The PDK used here is ASAP7 with modified .lib files: the timing, capacitance and power values were changed, while the .lef, .gds and wire RC files are unchanged. All results below are for the modified .lib, and differ from what the original PDK gives.

<file path="src/rtl/execute_multiply_unit_if.sv">
`default_nettype none
// ============================================================================
// Module      : execute_multiply_unit_if
// Description : Bundle between the decode/execute pipeline register and the
//               iterative multiply unit.
//               master : pipeline side, drives the operation and flush, and
//                        receives stall and result.
//               slave  : multiply unit.
//               Members: start_i, accumulate_en_i, update_flag_i, operand_a_i,
//                        operand_b_i, accumulator_i, dest_addr_i, flush_i
//                        (towards the unit); stall_o, busy_o, result_valid_o,
//                        result_o, dest_addr_o, flag_update_o, flag_n_o,
//                        flag_z_o (from the unit).
// Revision    : 1.0 - initial release
// ============================================================================
interface execute_multiply_unit_if #(
   parameter int WORD       = 32,
   parameter int ADDR_WIDTH = 4
);
   logic                  start_i;
   logic                  accumulate_en_i;
   logic                  update_flag_i;
   logic [WORD-1:0]       operand_a_i;
   logic [WORD-1:0]       operand_b_i;
   logic [WORD-1:0]       accumulator_i;
   logic [ADDR_WIDTH-1:0] dest_addr_i;
   logic                  flush_i;
   logic                  stall_o;
   logic                  busy_o;
   logic                  result_valid_o;
   logic [WORD-1:0]       result_o;
   logic [ADDR_WIDTH-1:0] dest_addr_o;
   logic                  flag_update_o;
   logic                  flag_n_o;
   logic                  flag_z_o;

   modport master (
      output start_i, accumulate_en_i, update_flag_i, operand_a_i, operand_b_i,
             accumulator_i, dest_addr_i, flush_i,
      input  stall_o, busy_o, result_valid_o, result_o, dest_addr_o,
             flag_update_o, flag_n_o, flag_z_o
   );

   modport slave (
      input  start_i, accumulate_en_i, update_flag_i, operand_a_i, operand_b_i,
             accumulator_i, dest_addr_i, flush_i,
      output stall_o, busy_o, result_valid_o, result_o, dest_addr_o,
             flag_update_o, flag_n_o, flag_z_o
   );
endinterface
`default_nettype wire

</file>
<file path="src/rtl/execute_multiply_unit.sv">
`default_nettype none
// ============================================================================
// Module      : execute_multiply_unit
// Description : Iterative MUL/MLA engine for the execute stage. Retires
//               BITS_PER_CYCLE multiplier bits per cycle with a fixed latency
//               of WORD/BITS_PER_CYCLE + 1 cycles from acceptance to the
//               single-cycle result beat. Stalls the front end while working.
// Ports       : clk_i    - clock, all state updates on the rising edge
//               reset_i  - synchronous active-high reset
//               bus      - execute_multiply_unit_if.slave (operation in,
//                          stall/busy, result beat with dest and N/Z flags)
// Revision    : 1.0 - initial release
// ============================================================================
module execute_multiply_unit #(
   parameter int WORD           = 32,
   parameter int BITS_PER_CYCLE = 1,
   parameter int ADDR_WIDTH     = 4
) (
   input  logic                     clk_i,
   input  logic                     reset_i,
   execute_multiply_unit_if.slave   bus
);

   localparam int c_N_ITER = WORD / BITS_PER_CYCLE;
   localparam int c_CNT_W  = $clog2(c_N_ITER + 1);
   localparam logic [c_CNT_W-1:0] c_LAST = c_CNT_W'(c_N_ITER - 1);

   localparam logic [1:0] c_IDLE = 2'd0;
   localparam logic [1:0] c_CALC = 2'd1;
   localparam logic [1:0] c_DONE = 2'd2;

   logic [1:0]            r_state;
   logic [1:0]            w_state_next;

   logic [WORD-1:0]       r_a;
   logic [WORD-1:0]       r_b;
   logic [WORD-1:0]       r_product;
   logic [c_CNT_W-1:0]    r_iter;
   logic [ADDR_WIDTH-1:0] r_dest;
   logic                  r_upd;

   // Result-side copies: these only change on the final CALC cycle so the
   // outputs hold while the next operation reloads the working registers.
   logic [WORD-1:0]       r_result;
   logic [ADDR_WIDTH-1:0] r_dest_out;
   logic                  r_upd_out;
   logic                  r_flag_n;
   logic                  r_flag_z;

   logic [WORD-1:0]       w_partial;
   logic [WORD-1:0]       w_sum;
   logic                  w_accept;
   logic                  w_finish;
   logic                  w_stall;
   logic                  w_busy;
   logic                  w_valid;

   // a * b[BITS_PER_CYCLE-1:0] as a sum of shifted multiplicands
   always_comb begin
      w_partial = '0;
      for (int i = 0; i < BITS_PER_CYCLE; i++) begin
         if (r_b[i]) begin
            w_partial = w_partial + (r_a << i);
         end
      end
      w_sum = r_product + w_partial;
   end

   // ---------------------------------------------------------------- state reg
   always_ff @(posedge clk_i) begin
      if (reset_i) begin
         r_state <= c_IDLE;
      end else begin
         r_state <= w_state_next;
      end
   end

   // ---------------------------------------------------------------- next state
   always_comb begin
      w_state_next = r_state;
      if (bus.flush_i) begin
         w_state_next = c_IDLE;
      end else begin
         case (r_state)
            c_IDLE:  if (bus.start_i) w_state_next = c_CALC;
            c_CALC:  if (r_iter == c_LAST) w_state_next = c_DONE;
            // The instruction is still held in the pipeline register during
            // DONE, so start_i is ignored here to avoid a restart.
            c_DONE:  w_state_next = c_IDLE;
            default: w_state_next = c_IDLE;
         endcase
      end
   end

   // ---------------------------------------------------------------- outputs
   always_comb begin
      w_accept = (r_state == c_IDLE) && bus.start_i && !bus.flush_i;
      w_finish = (r_state == c_CALC) && (r_iter == c_LAST) && !bus.flush_i;
      w_stall  = w_accept || (r_state == c_CALC);
      w_busy   = (r_state != c_IDLE);
      // A flush arriving in DONE kills the op, so the beat is suppressed too.
      w_valid  = (r_state == c_DONE) && !bus.flush_i;
   end

   // ---------------------------------------------------------------- datapath
   always_ff @(posedge clk_i) begin
      if (reset_i) begin
         r_a        <= '0;
         r_b        <= '0;
         r_product  <= '0;
         r_iter     <= '0;
         r_dest     <= '0;
         r_upd      <= 1'b0;
         r_result   <= '0;
         r_dest_out <= '0;
         r_upd_out  <= 1'b0;
         r_flag_n   <= 1'b0;
         r_flag_z   <= 1'b0;
      end else begin
         if (w_accept) begin
            r_a       <= bus.operand_a_i;
            r_b       <= bus.operand_b_i;
            r_product <= bus.accumulate_en_i ? bus.accumulator_i : '0;
            r_iter    <= '0;
            r_dest    <= bus.dest_addr_i;
            r_upd     <= bus.update_flag_i;
         end else if (r_state == c_CALC) begin
            r_product <= w_sum;
            r_a       <= r_a << BITS_PER_CYCLE;
            r_b       <= r_b >> BITS_PER_CYCLE;
            r_iter    <= r_iter + c_CNT_W'(1);
         end

         if (w_finish) begin
            r_result   <= w_sum;
            r_dest_out <= r_dest;
            r_upd_out  <= r_upd;
            r_flag_n   <= w_sum[WORD-1];
            r_flag_z   <= (w_sum == '0);
         end
      end
   end

   assign bus.stall_o        = w_stall;
   assign bus.busy_o         = w_busy;
   assign bus.result_valid_o = w_valid;
   assign bus.result_o       = r_result;
   assign bus.dest_addr_o    = r_dest_out;
   assign bus.flag_update_o  = r_upd_out && w_valid;
   assign bus.flag_n_o       = r_flag_n;
   assign bus.flag_z_o       = r_flag_z;

endmodule
`default_nettype wire

</file>
<file path="src/flat_wrapper.sv">
// flat-port wrapper written by rule: the top's interface ports become plain ports
module execute_multiply_unit_flat 
#(
   parameter int WORD           = 32,
   parameter int BITS_PER_CYCLE = 1,
   parameter int ADDR_WIDTH     = 4
)
  (clk_i, reset_i, bus_start_i, bus_accumulate_en_i, bus_update_flag_i, bus_operand_a_i, bus_operand_b_i, bus_accumulator_i, bus_dest_addr_i, bus_flush_i, bus_stall_o, bus_busy_o, bus_result_valid_o, bus_result_o, bus_dest_addr_o, bus_flag_update_o, bus_flag_n_o, bus_flag_z_o);
  execute_multiply_unit_if #(.WORD(WORD), .ADDR_WIDTH(ADDR_WIDTH)) bus_i ();
  input  logic clk_i;
  input  logic reset_i;
  input wire logic [$bits(bus_i.start_i)-1:0] bus_start_i;
  input wire logic [$bits(bus_i.accumulate_en_i)-1:0] bus_accumulate_en_i;
  input wire logic [$bits(bus_i.update_flag_i)-1:0] bus_update_flag_i;
  input wire logic [$bits(bus_i.operand_a_i)-1:0] bus_operand_a_i;
  input wire logic [$bits(bus_i.operand_b_i)-1:0] bus_operand_b_i;
  input wire logic [$bits(bus_i.accumulator_i)-1:0] bus_accumulator_i;
  input wire logic [$bits(bus_i.dest_addr_i)-1:0] bus_dest_addr_i;
  input wire logic [$bits(bus_i.flush_i)-1:0] bus_flush_i;
  output wire logic [$bits(bus_i.stall_o)-1:0] bus_stall_o;
  output wire logic [$bits(bus_i.busy_o)-1:0] bus_busy_o;
  output wire logic [$bits(bus_i.result_valid_o)-1:0] bus_result_valid_o;
  output wire logic [$bits(bus_i.result_o)-1:0] bus_result_o;
  output wire logic [$bits(bus_i.dest_addr_o)-1:0] bus_dest_addr_o;
  output wire logic [$bits(bus_i.flag_update_o)-1:0] bus_flag_update_o;
  output wire logic [$bits(bus_i.flag_n_o)-1:0] bus_flag_n_o;
  output wire logic [$bits(bus_i.flag_z_o)-1:0] bus_flag_z_o;
  assign bus_i.start_i = bus_start_i;
  assign bus_i.accumulate_en_i = bus_accumulate_en_i;
  assign bus_i.update_flag_i = bus_update_flag_i;
  assign bus_i.operand_a_i = bus_operand_a_i;
  assign bus_i.operand_b_i = bus_operand_b_i;
  assign bus_i.accumulator_i = bus_accumulator_i;
  assign bus_i.dest_addr_i = bus_dest_addr_i;
  assign bus_i.flush_i = bus_flush_i;
  assign bus_stall_o = bus_i.stall_o;
  assign bus_busy_o = bus_i.busy_o;
  assign bus_result_valid_o = bus_i.result_valid_o;
  assign bus_result_o = bus_i.result_o;
  assign bus_dest_addr_o = bus_i.dest_addr_o;
  assign bus_flag_update_o = bus_i.flag_update_o;
  assign bus_flag_n_o = bus_i.flag_n_o;
  assign bus_flag_z_o = bus_i.flag_z_o;
  execute_multiply_unit #(.WORD(WORD), .BITS_PER_CYCLE(BITS_PER_CYCLE), .ADDR_WIDTH(ADDR_WIDTH)) u_core (.clk_i(clk_i), .reset_i(reset_i), .bus(bus_i));
endmodule
</file>
<file path="config.mk">
export PLATFORM = asap7
export DESIGN_NAME = execute_multiply_unit_flat
export DESIGN_NICKNAME = d
export VERILOG_FILES = /design/src/rtl/execute_multiply_unit_if.sv /design/src/rtl/execute_multiply_unit.sv /design/src/flat_wrapper.sv
export SDC_FILE = /design/constraint.sdc
export NUM_CORES = 1
export LEC_CHECK = 0
export BUFFER_PORTS_ARGS = -buffer_cell BUFx2_ASAP7_75t_R
export CORE_MARGIN = 1
export CORE_UTILIZATION = 45
export CORNER = WC
export CTS_CLUSTER_DIAMETER = 40
export DETAILED_ROUTE_END_ITERATION = 7
export HOLD_SLACK_MARGIN = 8.0
export PLACE_DENSITY_LB_ADDON = 0.2
export SYNTH_ARGS = -nofsm -noshare
export SYNTH_HDL_FRONTEND = slang
export SYNTH_SLANG_ARGS = --single-unit
export WC_NLDM_LIB_FILES = /design/modified/asap7sc7p5t_AO_RVT_SS_nldm_211120.lib /design/modified/asap7sc7p5t_INVBUF_RVT_SS_nldm_220122.lib /design/modified/asap7sc7p5t_OA_RVT_SS_nldm_211120.lib /design/modified/asap7sc7p5t_SIMPLE_RVT_SS_nldm_211120.lib /design/modified/asap7sc7p5t_SEQ_RVT_SS_nldm_220123.lib
</file>
<file path="constraint.sdc">
# times in ps, capacitances in fF
create_clock -name clk_i -period 1240 [get_ports clk_i]
set_clock_uncertainty 20 [all_clocks]
set_input_delay 186 -clock clk_i [delete_from_list [all_inputs] [get_ports clk_i]]
set_output_delay 186 -clock clk_i [all_outputs]
set_load 10 [all_outputs]
</file>
<file path="asap7_excerpts/config.mk">
# Excerpt of asap7/config.mk
# The design's config.mk overrides what is set with ?=.
export DONT_USE_CELLS          = *x1p*_ASAP7* *xp*_ASAP7*
export DONT_USE_CELLS          += SDF* ICG*
export MIN_ROUTING_LAYER       ?= M2
export MIN_CLK_ROUTING_LAYER   ?= M4
export MAX_ROUTING_LAYER       ?= M7
</file>
<file path="asap7_excerpts/tech.lef">
# Excerpt of asap7/lef/asap7_tech_1x_201209.lef
LAYER M1
  TYPE ROUTING ;
  DIRECTION VERTICAL ;
  PITCH 0.036 ;
  WIDTH 0.018 ;
END M1
LAYER M2
  TYPE ROUTING ;
  DIRECTION HORIZONTAL ;
  WIDTH 0.018 ;
  PITCH 0.045 0.036 ;
END M2
LAYER M3
  TYPE ROUTING ;
  DIRECTION VERTICAL ;
  PITCH 0.036 ;
  WIDTH 0.018 ;
END M3
LAYER M4
  TYPE ROUTING ;
  DIRECTION HORIZONTAL ;
  PITCH 0.048 ;
  WIDTH 0.024 ;
END M4
LAYER M5
  TYPE ROUTING ;
  DIRECTION VERTICAL ;
  PITCH 0.048 ;
  WIDTH 0.024 ;
END M5
LAYER M6
  TYPE ROUTING ;
  DIRECTION HORIZONTAL ;
  PITCH 0.064 ;
  WIDTH 0.032 ;
END M6
LAYER M7
  TYPE ROUTING ;
  DIRECTION VERTICAL ;
  PITCH 0.064 ;
  WIDTH 0.032 ;
  TYPE ROUTING ;
  DIRECTION VERTICAL ;
END M7
# Excerpt of asap7/lef/asap7sc7p5t_28_R_1x_220121a.lef
SITE asap7sc7p5t
  CLASS CORE ;
  SIZE 0.054 BY 0.270 ;
END asap7sc7p5t
</file>
<file path="asap7_excerpts/setRC.tcl">
# Excerpt of asap7/setRC.tcl
# Resistance in kohm and capacitance in fF, per um of wire. Final timing uses extracted values instead.
set_layer_rc -layer M2 -resistance 4.62311E-02 -capacitance 1.84542E-01
set_layer_rc -layer M3 -resistance 3.63251E-02 -capacitance 1.53955E-01
set_layer_rc -layer M4 -resistance 2.03083E-02 -capacitance 1.89434E-01
set_layer_rc -layer M5 -resistance 1.93005E-02 -capacitance 1.71593E-01
set_layer_rc -layer M6 -resistance 1.18619E-02 -capacitance 1.76146E-01
set_layer_rc -layer M7 -resistance 1.25311E-02 -capacitance 1.47030E-01
set_wire_rc -signal -resistance 3.23151E-02 -capacitance 1.73323E-01
set_wire_rc -clock -resistance 5.13971E-02 -capacitance 1.44549E-01
</file>
<file path="asap7_excerpts/modified/cells.lib">
/* modified .lib (not the original values) */
/* Excerpt of the modified library that the flow read. Cells: for some kinds of gate, the type with
   the most total area after synthesis of run 1. It also covers part of the worst setup path after
   synthesis of run 1. Some of that path's arcs have their delay table, with only the index points
   near the path's slews and loads. Where several tables fit an arc's edges, the slowest sets its
   delay; tables that set no delay on this path are left out. Further tables are examples, with
   their first few index points only. Units and nominal conditions, the same in each file, are given
   once. Everything else is left out. */
/* /design/modified/asap7sc7p5t_AO_RVT_SS_nldm_211120.lib (modified) */
library (asap7sc7p5t_AO_RVT_SS_nldm_211120) {
  delay_model : table_lookup;
  capacitive_load_unit (1,ff);
  leakage_power_unit : "1pW";
  time_unit : "1ps";
  voltage_unit : "1V";
  nom_voltage : 0.63;
  lu_table_template (delay_template_7x7_x1) {
    variable_1 : input_net_transition;
    variable_2 : total_output_net_capacitance;
  }
  power_lut_template (power_template_7x7_x1) {
    variable_1 : input_transition_time;
    variable_2 : total_output_net_capacitance;
  }
  cell (AO21x1_ASAP7_75t_R) {
    area : 0.08748;
    leakage_power () {
      value : 1451.97;
    }
    pin (Y) {
      direction : output;
      function : "(A1 * A2) + (B)";
      max_capacitance : 46.08;
      timing () {
        related_pin : "A1";
        timing_sense : positive_unate;
        timing_type : combinational;
        cell_fall (delay_template_7x7_x1) {
          index_1 ("10, 20, 40");
          index_2 ("1.44, 2.88");
          values ( \
            "37.8619, 46.2472", \
            "40.88, 49.297", \
            "47.2577, 55.6837" \
          );
        }
      }
      internal_power () {
        related_pin : "B";
        when : "(!A1 * !A2)";
        rise_power (power_template_7x7_x1) {
          index_1 ("5, 10, 20");
          index_2 ("0.72, 1.44");
          values ( \
            "0.0454121, 0.0469018", \
            "0.0440966, 0.045644", \
            "0.0416781, 0.0430472" \
          );
        }
      }
    }
    pin (A1) {
      direction : input;
      capacitance : 0.499071;
    }
    pin (A2) {
      direction : input;
      capacitance : 0.512404;
    }
    pin (B) {
      direction : input;
      capacitance : 0.513267;
    }
  }
}
/* /design/modified/asap7sc7p5t_INVBUF_RVT_SS_nldm_220122.lib (modified) */
library (asap7sc7p5t_INVBUF_RVT_SS_nldm_211120) {
  lu_table_template (delay_template_7x7_x1) {
    variable_1 : input_net_transition;
    variable_2 : total_output_net_capacitance;
  }
  power_lut_template (power_template_7x7_x1) {
    variable_1 : input_transition_time;
    variable_2 : total_output_net_capacitance;
  }
  cell (BUFx2_ASAP7_75t_R) {
    area : 0.0729;
    leakage_power () {
      value : 980.668;
    }
    pin (Y) {
      direction : output;
      function : "A";
      max_capacitance : 92.16;
      internal_power () {
        related_pin : "A";
        rise_power (power_template_7x7_x1) {
          index_1 ("5, 10, 20");
          index_2 ("1.44, 2.88");
          values ( \
            "0.112286, 0.1174", \
            "0.110734, 0.115677", \
            "0.107318, 0.111507" \
          );
        }
      }
    }
    pin (A) {
      direction : input;
      capacitance : 0.45585;
    }
  }
  cell (BUFx3_ASAP7_75t_R) {
    area : 0.08748;
    pin (Y) {
      direction : output;
      function : "A";
      max_capacitance : 92.16;
      timing () {
        related_pin : "A";
        timing_sense : positive_unate;
        timing_type : combinational;
        cell_fall (delay_template_7x7_x1) {
          index_1 ("10, 20, 40");
          index_2 ("2.88, 5.76, 11.52");
          values ( \
            "21.7675, 25.8849, 33.1794", \
            "24.4377, 28.5652, 35.8657", \
            "29.4944, 33.6375, 40.935" \
          );
        }
      }
    }
    pin (A) {
      direction : input;
      capacitance : 0.528936;
    }
  }
  cell (INVx1_ASAP7_75t_R) {
    area : 0.04374;
    leakage_power () {
      value : 784.945;
    }
    pin (Y) {
      direction : output;
      function : "!A";
      max_capacitance : 46.08;
      timing () {
        related_pin : "A";
        timing_sense : negative_unate;
        timing_type : combinational;
        cell_fall (delay_template_7x7_x1) {
          index_1 ("40, 80, 160");
          index_2 ("1.44, 2.88");
          values ( \
            "22.3568, 30.328", \
            "30.6422, 41.8264", \
            "41.6763, 57.0878" \
          );
        }
      }
    }
    pin (A) {
      direction : input;
      capacitance : 0.509314;
    }
  }
}
/* /design/modified/asap7sc7p5t_OA_RVT_SS_nldm_211120.lib (modified) */
library (asap7sc7p5t_OA_RVT_SS_nldm_211120) {
  lu_table_template (delay_template_7x7_x1) {
    variable_1 : input_net_transition;
    variable_2 : total_output_net_capacitance;
  }
  cell (OA211x2_ASAP7_75t_R) {
    area : 0.11664;
    leakage_power () {
      value : 1571.3;
    }
    pin (Y) {
      direction : output;
      function : "(A1 * B * C) + (A2 * B * C)";
      max_capacitance : 92.16;
      timing () {
        related_pin : "A1";
        timing_sense : positive_unate;
        timing_type : combinational;
        cell_rise (delay_template_7x7_x1) {
          index_1 ("5, 10, 20");
          index_2 ("1.44, 2.88, 5.76");
          values ( \
            "27.2404, 31.938, 39.8015", \
            "28.2394, 32.9255, 40.7985", \
            "30.3715, 35.0713, 42.9306" \
          );
        }
      }
    }
    pin (A1) {
      direction : input;
      capacitance : 0.380115;
    }
    pin (A2) {
      direction : input;
      capacitance : 0.404379;
    }
    pin (B) {
      direction : input;
      capacitance : 0.306551;
    }
    pin (C) {
      direction : input;
      capacitance : 0.315131;
    }
  }
}
/* /design/modified/asap7sc7p5t_SIMPLE_RVT_SS_nldm_211120.lib (modified) */
library (asap7sc7p5t_SIMPLE_RVT_SS_nldm_211120) {
  lu_table_template (delay_template_7x7_x1) {
    variable_1 : input_net_transition;
    variable_2 : total_output_net_capacitance;
  }
  cell (AND2x2_ASAP7_75t_R) {
    area : 0.08748;
    leakage_power () {
      value : 1919.69;
    }
    pin (Y) {
      direction : output;
      function : "(A * B)";
      max_capacitance : 92.16;
    }
    pin (A) {
      direction : input;
      capacitance : 0.344572;
    }
    pin (B) {
      direction : input;
      capacitance : 0.377599;
    }
  }
  cell (AND5x1_ASAP7_75t_R) {
    area : 0.11664;
    pin (Y) {
      direction : output;
      function : "(A * B * C * D * E)";
      max_capacitance : 368.64;
      timing () {
        related_pin : "A";
        timing_sense : positive_unate;
        timing_type : combinational;
        cell_rise (delay_template_7x7_x1) {
          index_1 ("10, 20");
          index_2 ("5.76, 11.52");
          values ( \
            "76.745, 110.763", \
            "78.7166, 112.74" \
          );
        }
      }
    }
    pin (A) {
      direction : input;
      capacitance : 0.370388;
    }
    pin (B) {
      direction : input;
      capacitance : 0.333476;
    }
    pin (C) {
      direction : input;
      capacitance : 0.332457;
    }
    pin (D) {
      direction : input;
      capacitance : 0.332235;
    }
    pin (E) {
      direction : input;
      capacitance : 0.36151;
    }
  }
  cell (FAx1_ASAP7_75t_R) {
    area : 0.20412;
    pin (CON) {
      direction : output;
      function : "(!A * !B) + (!A * !CI) + (!B * !CI)";
      max_capacitance : 46.08;
      timing () {
        related_pin : "CI";
        timing_sense : negative_unate;
        timing_type : combinational;
        when : "(!A * B)";
        cell_rise (delay_template_7x7_x1) {
          index_1 ("10, 20");
          index_2 ("0.72, 1.44, 2.88");
          values ( \
            "40.1547, 53.1926, 78.6239", \
            "43.8577, 56.9051, 82.4641" \
          );
        }
      }
    }
    pin (SN) {
      direction : output;
      function : "(A * B * !CI) + (A * !B * CI) + (!A * B * CI) + (!A * !B * !CI)";
      max_capacitance : 46.08;
    }
    pin (A) {
      direction : input;
      capacitance : 1.79912;
    }
    pin (B) {
      direction : input;
      capacitance : 1.96855;
    }
    pin (CI) {
      direction : input;
      capacitance : 1.49383;
    }
  }
  cell (MAJx2_ASAP7_75t_R) {
    area : 0.13122;
    leakage_power () {
      value : 1560.58;
    }
    pin (Y) {
      direction : output;
      function : "(A * B) + (A * C) + (B * C)";
      max_capacitance : 92.16;
    }
    pin (A) {
      direction : input;
      capacitance : 0.594792;
    }
    pin (B) {
      direction : input;
      capacitance : 1.11947;
    }
    pin (C) {
      direction : input;
      capacitance : 0.944404;
    }
  }
  cell (NAND2x1_ASAP7_75t_R) {
    area : 0.08748;
    leakage_power () {
      value : 1070.89;
    }
    pin (Y) {
      direction : output;
      function : "(!A) + (!B)";
      max_capacitance : 46.08;
      timing () {
        related_pin : "A";
        timing_sense : negative_unate;
        timing_type : combinational;
        cell_rise (delay_template_7x7_x1) {
          index_1 ("5, 10");
          index_2 ("0.72, 1.44");
          values ( \
            "19.776, 26.0467", \
            "21.9483, 28.2728" \
          );
        }
      }
    }
    pin (A) {
      direction : input;
      capacitance : 0.841658;
    }
    pin (B) {
      direction : input;
      capacitance : 0.841244;
    }
  }
  cell (NOR2x1_ASAP7_75t_R) {
    area : 0.08748;
    leakage_power () {
      value : 757.417;
    }
    pin (Y) {
      direction : output;
      function : "(!A * !B)";
      max_capacitance : 46.08;
      timing () {
        related_pin : "A";
        timing_sense : negative_unate;
        timing_type : combinational;
        cell_rise (delay_template_7x7_x1) {
          index_1 ("5, 10");
          index_2 ("0.72, 1.44, 2.88");
          values ( \
            "13.6658, 18.2229, 27.2376", \
            "15.2653, 19.8562, 28.9079" \
          );
        }
      }
    }
    pin (A) {
      direction : input;
      capacitance : 0.752164;
    }
    pin (B) {
      direction : input;
      capacitance : 0.764523;
    }
  }
  cell (OR2x2_ASAP7_75t_R) {
    area : 0.08748;
    leakage_power () {
      value : 956.179;
    }
    pin (Y) {
      direction : output;
      function : "(A) + (B)";
      max_capacitance : 92.16;
      timing () {
        related_pin : "B";
        timing_sense : positive_unate;
        timing_type : combinational;
        cell_fall (delay_template_7x7_x1) {
          index_1 ("10, 20, 40");
          index_2 ("1.44, 2.88, 5.76");
          values ( \
            "36.6911, 42.0176, 50.7995", \
            "39.5708, 44.9098, 53.6934", \
            "45.9369, 51.2337, 59.9708" \
          );
        }
      }
    }
    pin (A) {
      direction : input;
      capacitance : 0.364236;
    }
    pin (B) {
      direction : input;
      capacitance : 0.374852;
    }
  }
  cell (XNOR2x2_ASAP7_75t_R) {
    area : 0.16038;
    leakage_power () {
      value : 2820.77;
    }
    pin (Y) {
      direction : output;
      function : "(A * B) + (!A * !B)";
      max_capacitance : 92.16;
    }
    pin (A) {
      direction : input;
      capacitance : 0.811972;
    }
    pin (B) {
      direction : input;
      capacitance : 0.772912;
    }
  }
  cell (XOR2x2_ASAP7_75t_R) {
    area : 0.16038;
    pin (Y) {
      direction : output;
      function : "(A * !B) + (!A * B)";
      max_capacitance : 92.16;
      timing () {
        related_pin : "A";
        timing_sense : negative_unate;
        timing_type : combinational;
        when : "B";
        cell_rise (delay_template_7x7_x1) {
          index_1 ("20, 40");
          index_2 ("1.44, 2.88, 5.76");
          values ( \
            "70.8915, 78.9836, 92.9381", \
            "79.1767, 87.2587, 101.209" \
          );
        }
      }
    }
    pin (A) {
      direction : input;
      capacitance : 0.762529;
    }
    pin (B) {
      direction : input;
      capacitance : 0.81104;
    }
  }
}
/* /design/modified/asap7sc7p5t_SEQ_RVT_SS_nldm_220123.lib (modified) */
library (asap7sc7p5t_SEQ_RVT_SS_nldm_220123) {
  lu_table_template (delay_template_7x7) {
    variable_1 : input_net_transition;
    variable_2 : total_output_net_capacitance;
  }
  power_lut_template (passive_power_template_7x1) {
    variable_1 : input_transition_time;
  }
  cell (DFFHQNx1_ASAP7_75t_R) {
    area : 0.2916;
    leakage_power () {
      value : 2235.25;
    }
    pin (QN) {
      direction : output;
      function : "IQN";
      max_capacitance : 46.08;
      timing () {
        related_pin : "CLK";
        timing_sense : non_unate;
        timing_type : rising_edge;
        cell_fall (delay_template_7x7) {
          index_1 ("5, 10");
          index_2 ("1.44, 2.88");
          values ( \
            "57.1661, 66.8438", \
            "58.5045, 68.1918" \
          );
        }
      }
    }
    pin (CLK) {
      direction : input;
      capacitance : 0.352844;
      internal_power () {
        when : "(!D * !QN)";
        fall_power (passive_power_template_7x1) {
          index_1 ("5, 10");
          values ( \
            "0.428737, 0.426739" \
          );
        }
      }
    }
    pin (D) {
      direction : input;
      capacitance : 0.414534;
    }
    ff (IQN,IQNN) {
      clocked_on : "CLK";
      next_state : "!D";
    }
  }
}
</file>
Results with the modified .lib:
## Use of the excerpt's cells after synthesis of run 1

Instances and area:

| cell | count | area (µm²) |
|---|---|---|
| DFFHQNx1 | 147 | 42.865 |
| BUFx2 | 161 | 11.737 |
| AO21x1 | 110 | 9.623 |
| XNOR2x2 | 60 | 9.623 |
| AND2x2 | 89 | 7.786 |
| OA211x2 | 66 | 7.698 |
| INVx1 | 145 | 6.342 |
| NAND2x1 | 62 | 5.424 |
| OR2x2 | 43 | 3.762 |
| NOR2x1 | 42 | 3.674 |
| MAJx2 | 20 | 2.624 |
| XOR2x2 | 12 | 1.925 |
| BUFx3 | 14 | 1.225 |
| AND5x1 | 3 | 0.350 |
| FAx1 | 1 | 0.204 |
| types not in the excerpt (30) | 346 | 43.011 |
| total | 1321 | 157.872 |

## Slew, load and delay along the worst setup path after synthesis of run 1

OpenSTA, ideal clock, no wires.

| launch | value |
|---|---|
| path type | flip-flop to flip-flop |
| clock arrival at the launching flip-flop | 0.0 ps |

Arc by arc:

| cell | timing arc | edges | input slew (ps) | load (fF) | arc delay (ps) |
|---|---|---|---|---|---|
| DFFHQNx1 | CLK to QN | rise to fall | 0.0 | 2.38 | 62.2 |
| BUFx3 | A to Y | fall to fall | 36.9 | 4.55 | 31.1 |
| BUFx3 | A to Y | fall to fall | 16.8 | 5.97 | 28.0 |
| BUFx2 | A to Y | fall to fall | 19.8 | 5.29 | 32.2 |
| BUFx2 | A to Y | fall to fall | 24.3 | 5.97 | 34.7 |
| BUFx2 | A to Y | fall to fall | 26.7 | 6.46 | 36.2 |
| BUFx2 | A to Y | fall to fall | 28.4 | 6.27 | 36.3 |
| OR2x2 | B to Y | fall to fall | 27.8 | 0.46 | 38.4 |
| BUFx2 | A to Y | fall to fall | 13.2 | 1.49 | 22.4 |
| FAx1 | CI to CON | fall to rise | 11.1 | 1.28 | 50.7 |
| INVx1 | A to Y | rise to fall | 99.5 | 1.76 | 36.1 |
| AO21x1 | A2 to Y | fall to fall | 38.8 | 0.43 | 38.5 |
| AO221x1 | C to Y | fall to fall | 14.1 | 1.17 | 53.1 |
| AO32x2 | B2 to Y | fall to fall | 25.2 | 3.87 | 73.9 |
| AO21x1 | A1 to Y | fall to fall | 37.8 | 1.57 | 47.3 |
| XOR2x2 | A to Y | fall to rise | 25.1 | 0.37 | 67.0 |
| AND5x1 | A to Y | rise to rise | 17.3 | 0.67 | 48.1 |
| AND5x2 | E to Y | rise to rise | 22.6 | 0.67 | 53.6 |
| AND5x2 | E to Y | rise to rise | 18.5 | 0.39 | 51.9 |
| AND4x1 | B to Y | rise to rise | 17.4 | 0.45 | 37.4 |
| AO32x1 | A1 to Y | rise to rise | 17.5 | 0.53 | 36.6 |
| BUFx3 | A to Y | rise to rise | 20.2 | 0.41 | 17.9 |

| at the end point | value |
|---|---|
| arrival time | 933.6 ps |
| data required time | 1200.4 ps |
| slack | 266.7 ps |

Results with the modified .lib:
==> results of run 1 <==
[kinds of logic after synthesis]
group                      share of synthesized area (%)
AOI/OAI and AO/OA                                   27.3
and+or+nand+nor                                     21.5
buffers and inverters                               13.2
DFF                                                 27.2
xor gates and xnor gates                            9.09
adders and majority gates                           1.79
[area by class of cell]
cell class              count  area, µm²
flip-flops and latches    147       42.9
clock inverters            10       1.24
clock buffers              22       5.06
repair buffers            158       11.7
inverters                 146       6.44
multi-input cells         845       94.2
well taps                 138       4.02
fillers                  1881        182
[cell usage in the layout (no fill, tap or decap), types with 4 or more instances in the layout]
| cell | instances |
|---|---|
| INVx6 | 4 |
| NAND2x1 | 62 |
| OA22x2 | 5 |
| AND2x2 | 89 |
| AO21x1 | 110 |
| AO221x1 | 23 |
| OA211x2 | 66 |
| AO211x2 | 7 |
| AO32x1 | 65 |
| XNOR2x1 | 16 |
| NOR2x1 | 42 |
| OR4x1 | 24 |
| OAI21x1 | 8 |
| AO33x2 | 10 |
| OR5x1 | 16 |
| INVx1 | 143 |
| AOI211x1 | 8 |
| MAJx2 | 20 |
| NOR3x1 | 5 |
| OR2x2 | 43 |
| DFFHQNx1 | 145 |
| AOI21x1 | 26 |
| AND4x1 | 16 |
| XNOR2x2 | 60 |
| AND3x1 | 24 |
| BUFx2 | 147 |
| AO31x2 | 5 |
| XOR2x2 | 12 |
| BUFx3 | 10 |
| OA21x2 | 28 |
| OR3x1 | 36 |
| BUFx10 | 17 |
[metal layers]
| metal | wire, µm | part of all wire (%) | vias up | global-route usage (%) |
|---|---|---|---|---|
| M1 | - | - | 4517 | - |
| M2 | 1460 | 38 | 6462 | 23.5 |
| M3 | 1900 | 50 | 687 | 21.6 |
| M4 | 355 | 9.3 | 117 | 3.36 |
| M5 | 118 | 3.1 | 0 | 2.76 |
| M6 | 0 | 0 | 0 | 0 |
| M7 | 0 | 0 | - | 0 |
[metrics by stage]
stage | utilization (%) | area, µm² | hold slack [ps]
floorplan | - | 158 | 48.5
global placement | 45.8 | 159 | 51.9
global route | 47.6 | 166 | 56.0
CTS | 47.6 | 166 | 51.8
finish | 47.6 | 166 | 51.7
detailed placement | 45.8 | 159 | 51.3
[how the worst max path moves through the flow]
stage / to / startpoint
6_report: u_core.bus.flag_z_o / u_core.r_b[0]
5_1_grt: u_core.bus.flag_z_o / u_core.r_b[0]
4_1_cts: u_core.bus.flag_z_o / u_core.r_b[0]
3_5_place_dp: u_core.bus.flag_z_o / u_core.r_b[0]
3_3_place_gp: u_core.bus.flag_z_o / u_core.r_b[0]
2_1_floorplan: u_core.bus.flag_z_o / u_core.r_b[0]
[worst max-delay path: cells and delay by family (launching register included)]
kind / cells / cell delay, ps
simple gates: 5 / 276
compound gates: 5 / 262
flops: 1 / 130
fa+ha+maj: 1 / 73
xor+xnor: 1 / 69
buf+inv: 1 / 42
[state kept, by name, summed over array words and instances (netlist names), 2 cells and up]
signal and cells:
u_core.bus.dest_addr_o 4, u_core.bus.result_o 31, u_core.r_a 32, u_core.r_b 32, u_core.r_dest 4, u_core.r_iter 6, u_core.r_product 32, u_core.r_state 2
[power by group through the flow]
stage | Combinational [µW] | Sequential, µW | Clock, µW
global placement | 43.4 | 123 | 0
finish | 43.6 | 121 | 103
global route | 45.8 | 121 | 108
floorplan | 43.0 | 118 | 0
CTS | 43.5 | 121 | 104
detailed placement | 43.4 | 123 | 0
==> flow_results.org, run 1 <==
** Timing
- Slew of the pin with the lowest slew margin :: 287 ps
- The final critical path takes up 72.2% of the cycle.
- RSZ-0062 raised after global routing :: no
- Final setup fails :: 0
- The total count of hold-check failures in the final report was 0.
- Worst slew margin relative to its limit :: 10.4%
- Counting I/O delays and the setup requirement, the final critical path takes 896 ps.
- Based on the critical path, the design can be clocked at up to 1.12 GHz.
- Slew Viols, Final :: 0
- Least setup slack across all paths after layout :: 344 ps
- Final total negative setup slack :: 0 ps

** Drt
- Wire length per cell after detailed routing :: 2.61 µm
- Number of DRC markers after the initial detailed-route iteration :: 339
- Via/cell ratio :: 8.04
- Summing over every cut layer, the via total after detailed routing is 11783.
- Total wire length :: 3830 µm
- Number of remaining DRC errors :: 0
- In this run the remaining antenna-violating nets after routing total 0.
- Before antenna repair, the detailed router went through 4 iterations.

** Setup path
- Crit path kind :: reg -> reg
- Worst Setup End Kind :: flop
- The worst register-to-register path ends at u_core.bus.flag_z_o.
- Data on the critical path arrives at its endpoint at 943 ps.
- The worst setup path is launched from a flop.
- For flop-to-flop paths, the worst setup slack is 344 ps.
- Critical path's largest stage delay :: 130 ps
- Slowest stage cell on the critical path :: DFFHQNx3
- At the worst endpoint, the required time is 1287 ps.
- Cell chain of the critical path :: OR3x1 -> FAx1 -> INVx1 -> AO21x1 -> AO221x1 -> AO32x2 -> AO21x1 -> XOR2x2 -> AND5x1 -> AND5x2 -> AND5x2 -> AND4x1 -> AO32x1
- Worst R2R Start :: u_core.r_b[0]
- Counting cells, the worst reg-to-reg path comes to 13.
- Critical-path maximum fanout :: 36

** Power and ir drop
- Leakage power :: 1.64 µW
- Combinational Power Share :: 16.3%
- Clock share of power :: 38.6%
- Switching power as a share of total power :: 27.3%
- Summed over all nets, the switching power comes to 73.0 µW.
- Worst VDD drop :: 0.796 mV
- In this run the power density over the cells is 1620 mW/mm².
- Internal power comes to 193 µW.
- Overall power of the completed layout :: 268 µW
- Flop pwr share :: 45.1%

** Yosys
- After synthesis, the share of flip-flops with an asynchronous set or reset is 0%.
- The synthesized design contains 147 register bits.
- Of the synthesized area, sequential elements account for 27.2%.
- Most frequently used cell type in the post-synthesis netlist :: BUFx2
- Net count after synthesis :: 1428
- In this run the mean area of a mapped cell was 0.120 µm².
- After technology mapping, the gate count stands at 1321.
- For this run, the number of Yosys warnings is 1.
- After synthesis, the largest area contributor takes up 27.2% of total cell area.
- Biggest area contributors in the synthesized netlist :: DFFHQNx1 27%, BUFx2 7.4%, AO21x1 6.1%
- Distinct cell type count of the synthesized netlist :: 45
- Summed over all instances, the cell type with the most area after synthesis is DFFHQNx1.
- In this run the cell area of the synthesized design comes to 158 µm².
- The most used flip-flop cell after synthesis is DFFHQNx1.
- By count the netlist is led by 161 x BUFx2, 147 x DFFHQNx1, 145 x INVx1, 110 x AO21x1, 89 x AND2x2.

** GRT
- For this run the aggregate overflow at the end of global routing stands at 0.
- Pin count of the biggest net entering global routing :: 96
- The first global-routing pass estimated 5750 µm of wire.
- Vias in the first global route :: 10606
- Global routing used 10.6% of the available tracks.

** Outcome
- Status :: finished, final reports clean

** CTS
- After clock tree synthesis, the setup repair step added 0 buffers.
- The number of clock buffers added by TritonCTS is 17.
- CTS HTree Levels :: 4
- Number of buffers on the longest clock path :: 2
- TritonCTS built the clock tree.
- At the later pin of the worst-skew pair, clock insertion delay measures 87 ps.
- After clock tree synthesis, the clock-pin slew on the worst setup and hold paths is 16 ps.
- The tree is rooted in a BUFx4.
- Sinks on Clock Net :: 147
- CTS resizes :: 0
- The number of hold buffers added after CTS was 0.

** Floorplan
- 148 I/O pins were placed.
- Die Area :: 430 µm²
- Vert. Die Dim :: 20.7 µm
- Number of placement rows :: 69
- The total area inside the core boundary comes to 348 µm².
- For this configuration, the core starts out at a cell density of 45.4%.
- DIE WIDTH :: 20.7 µm

** Placement
- Port Buffers :: 147
- Routability-driven placement finished with a final weighted congestion of 0.587.
- Dpl hpwl :: 2700 µm
- At the placement stage, the worst setup path has a slack of 347 ps.
- # placed instances :: 1434

** Run
- The tool flagged a number of max-cap violations equal to 0.

** Final layout
- The repair_antennas step left the layout with diodes totalling 0.
- Number of cells in the finished layout apart from fillers :: 1466
- Ratio of cells with drive above 1 in the final layout :: 41.3%
- From synthesis to final layout, the design area changed by 4.90%.
- Net count reported at finish :: 1422

** Min path
- Worst hold start :: u_core.r_product[31]
- Along the worst hold path, the cell count comes to 1.
- The path with the worst hold slack has its endpoint at u_core.r_product[31].
- In this run the worst hold path is classified as reg -> reg.
Note: power is estimated with default switching activity, not from simulation.
==> run 2, diff against run 1 <==
==> constraint.sdc (replaced) <==
# times in ps, capacitances in fF
create_clock -name clk_i -period 812 [get_ports clk_i]
set_clock_uncertainty 20 [all_clocks]
set_input_delay 121.8 -clock clk_i [delete_from_list [all_inputs] [get_ports clk_i]]
set_output_delay 121.8 -clock clk_i [all_outputs]
set_load 10 [all_outputs]
Results with the modified .lib:
==> flow_results.org, run 2 (same netlist as run 1, synthesis figures left out) <==
** Outcome
- Status :: finished, final reports clean

** Floorplan
- The height of the chip was 20.7 µm (unchanged).
- The number of placement rows came to 69 (unchanged).
- DIE WIDTH :: 20.7 µm (unchanged)
- The top-level port count was 148 (unchanged).
- The starting density of the core is 45.4% (unchanged).
- The area of the die was 430 µm² (unchanged).
- Core Footprint :: 348 µm² (unchanged)

** Setup path
- Critical path's largest stage delay :: 91 ps (-39 ps)
- Crit path kind :: reg -> reg
- The data arrival at the endpoint of the critical path was 844 ps (-99 ps).
- The worst endpoint required time was 859 ps (-428 ps).
- Among all stages on the critical path, the largest delay is contributed by OR5x1.
- Origin of the worst setup path :: u_core.r_b[0]
- Cell occurring most often along the worst timing path :: AND5x2
- Worst Setup End Kind :: flop
- The worst setup path is launched from a flop.
- Worst R2R Start :: u_core.r_b[0]
- Critical-path maximum fanout :: 78 (+120%)
- The critical path goes through BUFx3 -> BUFx6f -> BUFx24 -> OR5x1 -> AO33x2 -> OR2x2 -> AO211x2 -> AND3x4 -> XOR2x2 -> AND5x2 -> AND5x2 -> AND4x1 -> AO32x1.

** CTS
- The maximum buffer depth of the clock tree came to 2 (unchanged).
- The quantity of hold-fixing buffers added after cts is 0 (unchanged).
- Number of clock buffers inserted by TritonCTS :: 17 (unchanged)
- Clock Root Buffer :: BUFx4
- CTS HTree Levels :: 4 (unchanged)
- CTS tree :: built
- Clock latency on the worst-skew pair :: 88 ps (about the same)
- Sinks on Clock Net :: 147 (unchanged)
- Clock input transition at the sequential cells of the worst setup and hold paths :: 17 ps (about the same)

** Power and ir drop
- Flop pwr share :: 45.7% (+0.6 points)
- The switching power was 113 µW (+55%).
- The fraction of power spent switching nets came to 28.2% (+0.92 points).
- Power per Cell Area :: 2400 mW/mm² (+49%)
- The internal power summed over all cells came to 286 µW (+48%).
- The peak supply drop is 1.01 mV (+27%).
- Leakage power :: 1.66 µW (+0.97%)
- Combinational Power Share :: 16.9% (+0.6 points)
- The fraction of power consumed by the clock network was 37.4% (-1.2 points).

** GRT
- The M4 usage is 3.49% (+0.13 points).
- Global routing M3 resource utilization :: 21.8% (+0.17 points)
- M2 Resource Use GR :: 23.4% (-0.074 points)
- The maximum number of pins on one net before global-route repair came to 129 (+34%).
- Layer with the highest usage :: M2
- Vias in the first global route :: 10566 (-0.38%)
- The leftover overflow at the end of global routing came to 0 (unchanged).
- Global-route wire length before repair :: 5740 µm (-0.28%)
- Overall global routing resource usage :: 10.6% (about the same)

** Drt
- Number of DRC markers after the initial detailed-route iteration :: 444 (+31%)
- Total wire length :: 3830 µm (about the same)
- The remaining antenna violation count after routing is 0 (unchanged).
- The remaining routing DRC violations was 0 (unchanged).
- Via/cell ratio :: 8.04 (about the same)
- The total via count after detailed routing was 11864 (+0.69%).
- Wire length per cell after detailed routing :: 2.60 µm (-0.60%)
- The length of the first detailed-routing pass in iterations was 4 (unchanged).

** Final layout
- Signed area change from the synthesized netlist to the final layout :: 5.69%
- The share of post-route cells with drive strength above 1 was 41.9% (+0.51 points).
- Most frequent standard cell in the layout excluding fill and tap cells :: BUFx2
- Diodes inserted :: 0 (unchanged)
- Storage cell area :: 42.9 µm² (unchanged)
- The count of non-filler cells in the finished layout came to 1476 (+0.68%).
- In the layout the commonest cells are 148 x BUFx2, 145 x DFFHQNx1, 143 x INVx1.
- Combined area of the multi-input logic cells :: 94.3 µm² (+0.12%)
- The number of nets in the finished design came to 1432 (+0.70%).
- Fill cells :: 1866 (-0.80%)
- The post-route cell area was 167 µm² (+0.76%).
- In the final layout, the registers with the most flip-flops are u_core.r_a x32, u_core.r_b x32, u_core.r_product x32.

** Placement
- The instance count after placement with tap cells included came to 1438 (+0.28%).
- The HPWL reported at the end of detailed placement came to 2700 µm (about the same).
- Port Buffers :: 147 (unchanged)
- The routability congestion estimate from global placement is 0.578 (-1.5%).
- The post-detailed-placement cell area is 160 µm² (+0.29%).

** Run
- The max-capacitance violation count was 0 (unchanged).

** Min path
- Class of the tightest hold or removal check :: in -> reg
- The worst hold path begins at bus_flush_i.

** Timing
- Final worst hold slack :: 46.9 ps (-4.79 ps)
- Slew Viols, Final :: 0 (unchanged)
- The final setup TNS is 0 ps (unchanged).
- Worst slew margin relative to its limit :: 28.9% (+18 points)
- The total count of hold-check failures in the final report came to 0 (unchanged).
- The actual slew at the worst max-slew pin is 228 ps (-59.2 ps).
- The final critical-path required period came to 797 ps (-99.0 ps).
- Share of the cycle needed by the critical path after routing :: 98.1% (+26 points)
- The final number of setup-violating endpoints came to 0 (unchanged).
- The highest clock rate is 1.25 GHz (+12%).
## run 2: changes by cell type in the layout (fill, tap and decap cells not counted), moves of 2 or more
| cell | previous run | this run |
|---|---|---|
| BUFx3 | 10 | 17 |
| BUFx6f | 1 | 3 |
| INVx4 | 0 | 3 |
| INVx5 | 3 | 1 |
## run 2: stage by stage
step                      power [µW]  worst slack, ps  util [%]
after global routing             412            -1.49      47.9
final                            401             15.1      47.9
after detailed placement         254             10.1      45.9
after floorplan                  245            -79.1         -
after CTS                        402             5.36      47.7
after global placement           254             15.8      45.9
## run 2: power by group through the flow
stage | Clock (µW) | Sequential [µW] | Combinational [µW]
6_report | 150 | 183 | 67.8
5_1_grt | 157 | 184 | 71.2
4_1_cts | 151 | 183 | 67.2
3_5_place_dp | 0 | 187 | 66.9
3_3_place_gp | 0 | 187 | 67.0
2_1_floorplan | 0 | 179 | 65.7
## run 2: path summary, 6_finish.rpt
check / end / slack, ps / cells past startpoint
worst max-delay path: u_core.bus.flag_z_o / 15 / 13
worst min-delay path: u_core.r_state[0] / 47 / 3
worst max register to register: u_core.bus.flag_z_o / 15 / 13
worst min register to register: u_core.r_product[31] / 53 / 1
## run 2: timing repair
action	in CTS	in global routing
resized for setup	0	1
setup buffers	0	6
endpoints found under the setup margin	0	1
## run 2: critical path, delay by kind of cell (launching register included)
| family | cells | cell delay, ps |
|---|---|---|
| DFF | 1 | 79 |
| xor gates and xnor gates | 1 | 65 |
| buffers and inverters | 3 | 106 |
| AOI/OAI and AO/OA | 3 | 150 |
| and+or+nand+nor | 6 | 313 |
## run 2: per-layer routing
metal / wire length [µm] / share of wire [%] / vias to the layer above
M1: - / - / 4535
M2: 1460 / 38 / 6513
M3: 1930 / 50 / 701
M4: 340 / 8.9 / 115
M5: 103 / 2.7 / 0
M6: 0 / 0 / 0
M7: 0 / 0 / -
## run 2: cell type report
cell class	count	share of cell area, %
sequential	147	25.7
multi-input combinational	845	56.5
timing repair buffer	168	7.84
clock inverter	11	0.944
clock buffer	21	2.71
tap	138	2.41
inverter	146	3.86
==> run 3, diff against run 2 <==
--- a/config.mk
+++ b/config.mk
@@ -5,6 +5,7 @@
 export SDC_FILE = /design/constraint.sdc
 export NUM_CORES = 1
 export LEC_CHECK = 0
+export ABC_AREA = 1
 export BUFFER_PORTS_ARGS = -buffer_cell BUFx2_ASAP7_75t_R
 export CORE_MARGIN = 1
 export CORE_UTILIZATION = 45
==> constraint.sdc (replaced) <==
# times in ps, capacitances in fF
create_clock -name clk_i -period 812 [get_ports clk_i]
set_clock_uncertainty 20 [all_clocks]
set_input_delay 121.8 -clock clk_i [delete_from_list [all_inputs] [get_ports clk_i]]
set_output_delay 121.8 -clock clk_i [all_outputs]
set_load 2 [all_outputs]
Results with the modified .lib:
==> flow_results.org, run 3 <==
** CTS
- TritonCTS built the clock tree.
- The maximum buffer depth of the clock tree is 2 (unchanged).
- The worst-skew pair later-pin latency was 85 ps (-2 ps).
- Clock input transition at the sequential cells of the worst setup and hold paths :: 15 ps (about the same)
- CTS HTree Levels :: 4 (unchanged)
- The post-cts repair resize count was 0 (unchanged).
- Sinks on Clock Net :: 147 (unchanged)
- Clock Root Buffer :: BUFx4
- The post-CTS setup buffer count came to 0 (unchanged).
- The total CTS buffers came to 17 (unchanged).
- The quantity of hold-fixing buffers added after cts came to 0 (unchanged).

** Setup path
- The critical path in this run is classified as reg -> reg.
- The worst endpoint required time was 860 ps (about the same).
- Cell chain of the critical path :: BUFx6f -> NOR2x1 -> INVx2 -> FAx1 -> INVx1 -> NOR3x1 -> AOI21x1 -> OAI21x1 -> INVx2 -> OAI21x1 -> INVx2 -> OAI21x1 -> NOR2x2 -> NOR2x2 -> AND2x4 -> AND3x1 -> AND4x1 -> OAI21x1 -> INVx3
- Origin of the worst setup path :: u_core.r_b[0]
- Cell occurring most often along the worst timing path :: OAI21x1
- Type of origin of the critical path :: flop
- Worst R2R Start :: u_core.r_b[0]
- Slowest stage cell on the critical path :: DFFHQNx3
- The top fanout value on the critical path is 54 (-31%).
- Arrival time reported for the critical path endpoint :: 694 ps (-150 ps)
- Critical path's largest stage delay :: 80 ps (-12 ps)
- Worst Setup End Kind :: flop

** Yosys
- The post-synthesis cell area is 159 µm² (+0.63%).
- Cell types with the highest counts after synthesis :: 305 x INVx1, 147 x DFFHQNx1, 124 x AO21x1, 122 x BUFx2, 119 x OAI21x1
- The most used flip-flop cell after synthesis is DFFHQNx1.
- Distinct cell type count of the synthesized netlist :: 38 (-16%)
- Mapped Cells :: 1416 (+7.2%)
- Net count after synthesis :: 1523 (+6.7%)
- The sequential share of the synthesized area is 27.0% (-0.17 points).
- Warnings, synthesis :: 1 (unchanged)
- The synthesized flop and latch total was 147 (unchanged).
- Async set-reset flop share out of synthesis :: 0% (unchanged)
- The average size of a mapped cell came to 0.112 µm² (-6.1%).
- Area share of the leading cell type in the synthesized netlist :: 27.0% (-0.17 points)
- Summed over all instances, the cell type with the most area after synthesis is DFFHQNx1.
- Yosys instantiated no cell more often than INVx1.
- Biggest area contributors in the synthesized netlist :: DFFHQNx1 27%, OAI21x1 8.7%, INVx1 8.4%

** Placement
- The HPWL reported at the end of detailed placement came to 2770 µm (+2.7%).
- The routability congestion estimate from global placement was 0.592 (+2.5%).
- # placed instances :: 1578 (+9.7%)
- Port Buffers :: 147 (unchanged)
- The post-detailed-placement cell area was 164 µm² (+2.5%).

** Timing
- The actual slew at the worst max-slew pin came to 222 ps (-5.50 ps).
- Time the final worst path needs with I/O delays and setup :: 646 ps (-151 ps)
- The post-route clock period utilization is 79.6% (-19 points).
- Fin. Hold Viols :: 0 (unchanged)
- Top achievable clock speed :: 1.55 GHz (+23%)
- Final setup fails :: 0 (unchanged)
- Final total negative setup slack :: 0 ps (unchanged)
- The number of pins exceeding their max-slew limit in the final report was 0 (unchanged).
- The worst slew slack as a fraction of its limit came to 30.6% (+1.7 points).
- Setup repair after global routing left no endpoint under its margin.
- Final worst hold slack :: 39.5 ps (-7.42 ps)

** Outcome
- The flow ran to the end, and the final reports show no timing, DRC or antenna violations.

** Floorplan
- DIE WIDTH :: 20.8 µm (+0.28%)
- Vert. Die Dim :: 20.8 µm (+0.28%)
- The area of the die was 432 µm² (+0.57%).
- I/O pin total :: 148 (unchanged)
- Starting density of the core :: 45.5% (+0.15 points)
- Core Footprint :: 349 µm² (+0.29%)
- The number of placement rows is 69 (unchanged).

** Final layout
- Most frequent standard cell in the layout excluding fill and tap cells :: INVx1
- The post-route cell area came to 169 µm² (+1.5%).
- Ratio of cells with drive above 1 in the final layout :: 28.6% (-13 points)
- From synthesis to final layout, the design area changed by 6.58%.
- Storage cell area :: 42.9 µm² (about the same)
- Most frequent cells in the layout :: 302 x INVx1, 148 x BUFx2, 146 x DFFHQNx1
- In the final layout, the registers with the most flip-flops are u_core.r_a x32, u_core.r_b x32, u_core.r_product x32.
- The count of non-filler cells in the finished layout came to 1610 (+9.1%).
- Net count reported at finish :: 1566 (+9.4%)
- Diodes inserted :: 0 (unchanged)
- The multi-input logic area was 90.3 µm² (-4.2%).
- The number of fill cells is 1898 (+1.7%).

** Drt
- Routed M2 length :: 1460 µm (+0.27%)
- The remaining antenna violation count after routing was 0 (unchanged).
- Wire length per cell after detailed routing :: 2.27 µm (-13%)
- The routed wire length came to 3650 µm (-4.8%).
- WL M4 :: 357 µm (+5.0%)
- The total via count after detailed routing is 11659 (-1.7%).
- The length of routed M3 wiring came to 1740 µm (-9.6%).
- Number of detailed-routing iterations run before antenna repair :: 4 (unchanged)
- The detailed-route vias per instance came to 7.24 (-9.9%).
- The starting DRC count in detailed routing is 251 (-43%).
- Number of remaining DRC errors :: 0 (unchanged)

** GRT
- The leftover overflow at the end of global routing came to 0 (unchanged).
- Pin count of the biggest net entering global routing :: 77 (-40%)
- The overall fraction of global-route tracks in use came to 10.3% (-0.21 points).
- Global-route wire length before repair :: 5590 µm (-2.6%)
- The number of global-route vias before repair is 10652 (+0.81%).

** Min path
- The worst hold path belongs to the class reg -> reg.
- In this run the most critical hold path is launched from u_core.bus.result_o[0].

** Power and ir drop
- The cell leakage power is 1.60 µW (-3.6%).
- Power per Cell Area :: 2340 mW/mm² (-2.9%)
- The total power consumption of the routed design is 395 µW (-1.4%).
- Worst VDD drop :: 1.07 mV (+6.1%)

** Run
- Max-cap check violation count :: 0 (unchanged)
run 3: cell count changes after synthesis, moves of 34 or more:
| cell | delta |
|---|---|
| INVx1 | +160 |
| OAI21x1 | +111 |
| NOR2x2 | +34 |
| NOR2x1 | +52 |
| XNOR2x2 | -59 |
| OR2x2 | -43 |
| AND2x2 | -50 |
| BUFx2 | -39 |
| OR3x1 | -34 |
run 3: stage by stage:
step | utilization (%) | worst slack, ps
5_1_grt | 48.5 | 130
3_3_place_gp | 46.9 | 167
3_5_place_dp | 46.9 | 163
4_1_cts | 48.5 | 163
6_report | 48.5 | 166
2_1_floorplan | - | 205
run 3: cells by family (layout without fill, tap and decap cells):
group	Yosys count	count (layout)	share of synthesized area, %
xor gates and xnor gates	4	4	0.404
AOI/OAI and AO/OA	456	456	31.6
and+or+nand+nor	349	349	24.7
buffers and inverters	459	515	16.2
adders and majority gates	1	1	0.128
DFF	147	147	27.0
run 3: final cells by class:
cell class / instances / area share [%]
flip-flops and latches: 147 / 25.3
clock inverters: 8 / 0.405
inverters: 323 / 8.58
well taps: 138 / 2.38
repair buffers: 160 / 7.10
clock buffers: 24 / 2.86
multi-input cells: 810 / 53.3
run 3: power breakdown:
group | internal (µW) | switching (µW)
combinational | 26.3 | 44.5
clock | 83.0 | 59.9
sequential | 172 | 7.98
total | 281 | 112
run 3: path summary, 6_finish.rpt:
path                                 end  slack, ps  depth (start not counted)
hold / removal    u_core.bus.result_o[0]         39                          1
setup reg to reg     u_core.bus.flag_z_o        166                         19
hold reg to reg   u_core.bus.result_o[0]         39                          1
setup / recovery     u_core.bus.flag_z_o        166                         19
run 3: routing by layer:
metal  share of wire (%)  global-route usage (%)  up-vias
M1                     -                       -     4624
M4                   9.8                    3.94      111
M3                    48                    20.3      573
M2                    40                    23.9     6351
M7                     0                       0        -
M6                     0                       0        0
M5                   2.4                    2.31        0
run 3: critical path, delay by kind of cell (launching register included):
kind,cells,cell delay (ps)
and+or+nand+nor,7,199
buffers and inverters,6,155
AOI/OAI and AO/OA,5,123
DFF,1,80
adders and majority gates,1,42
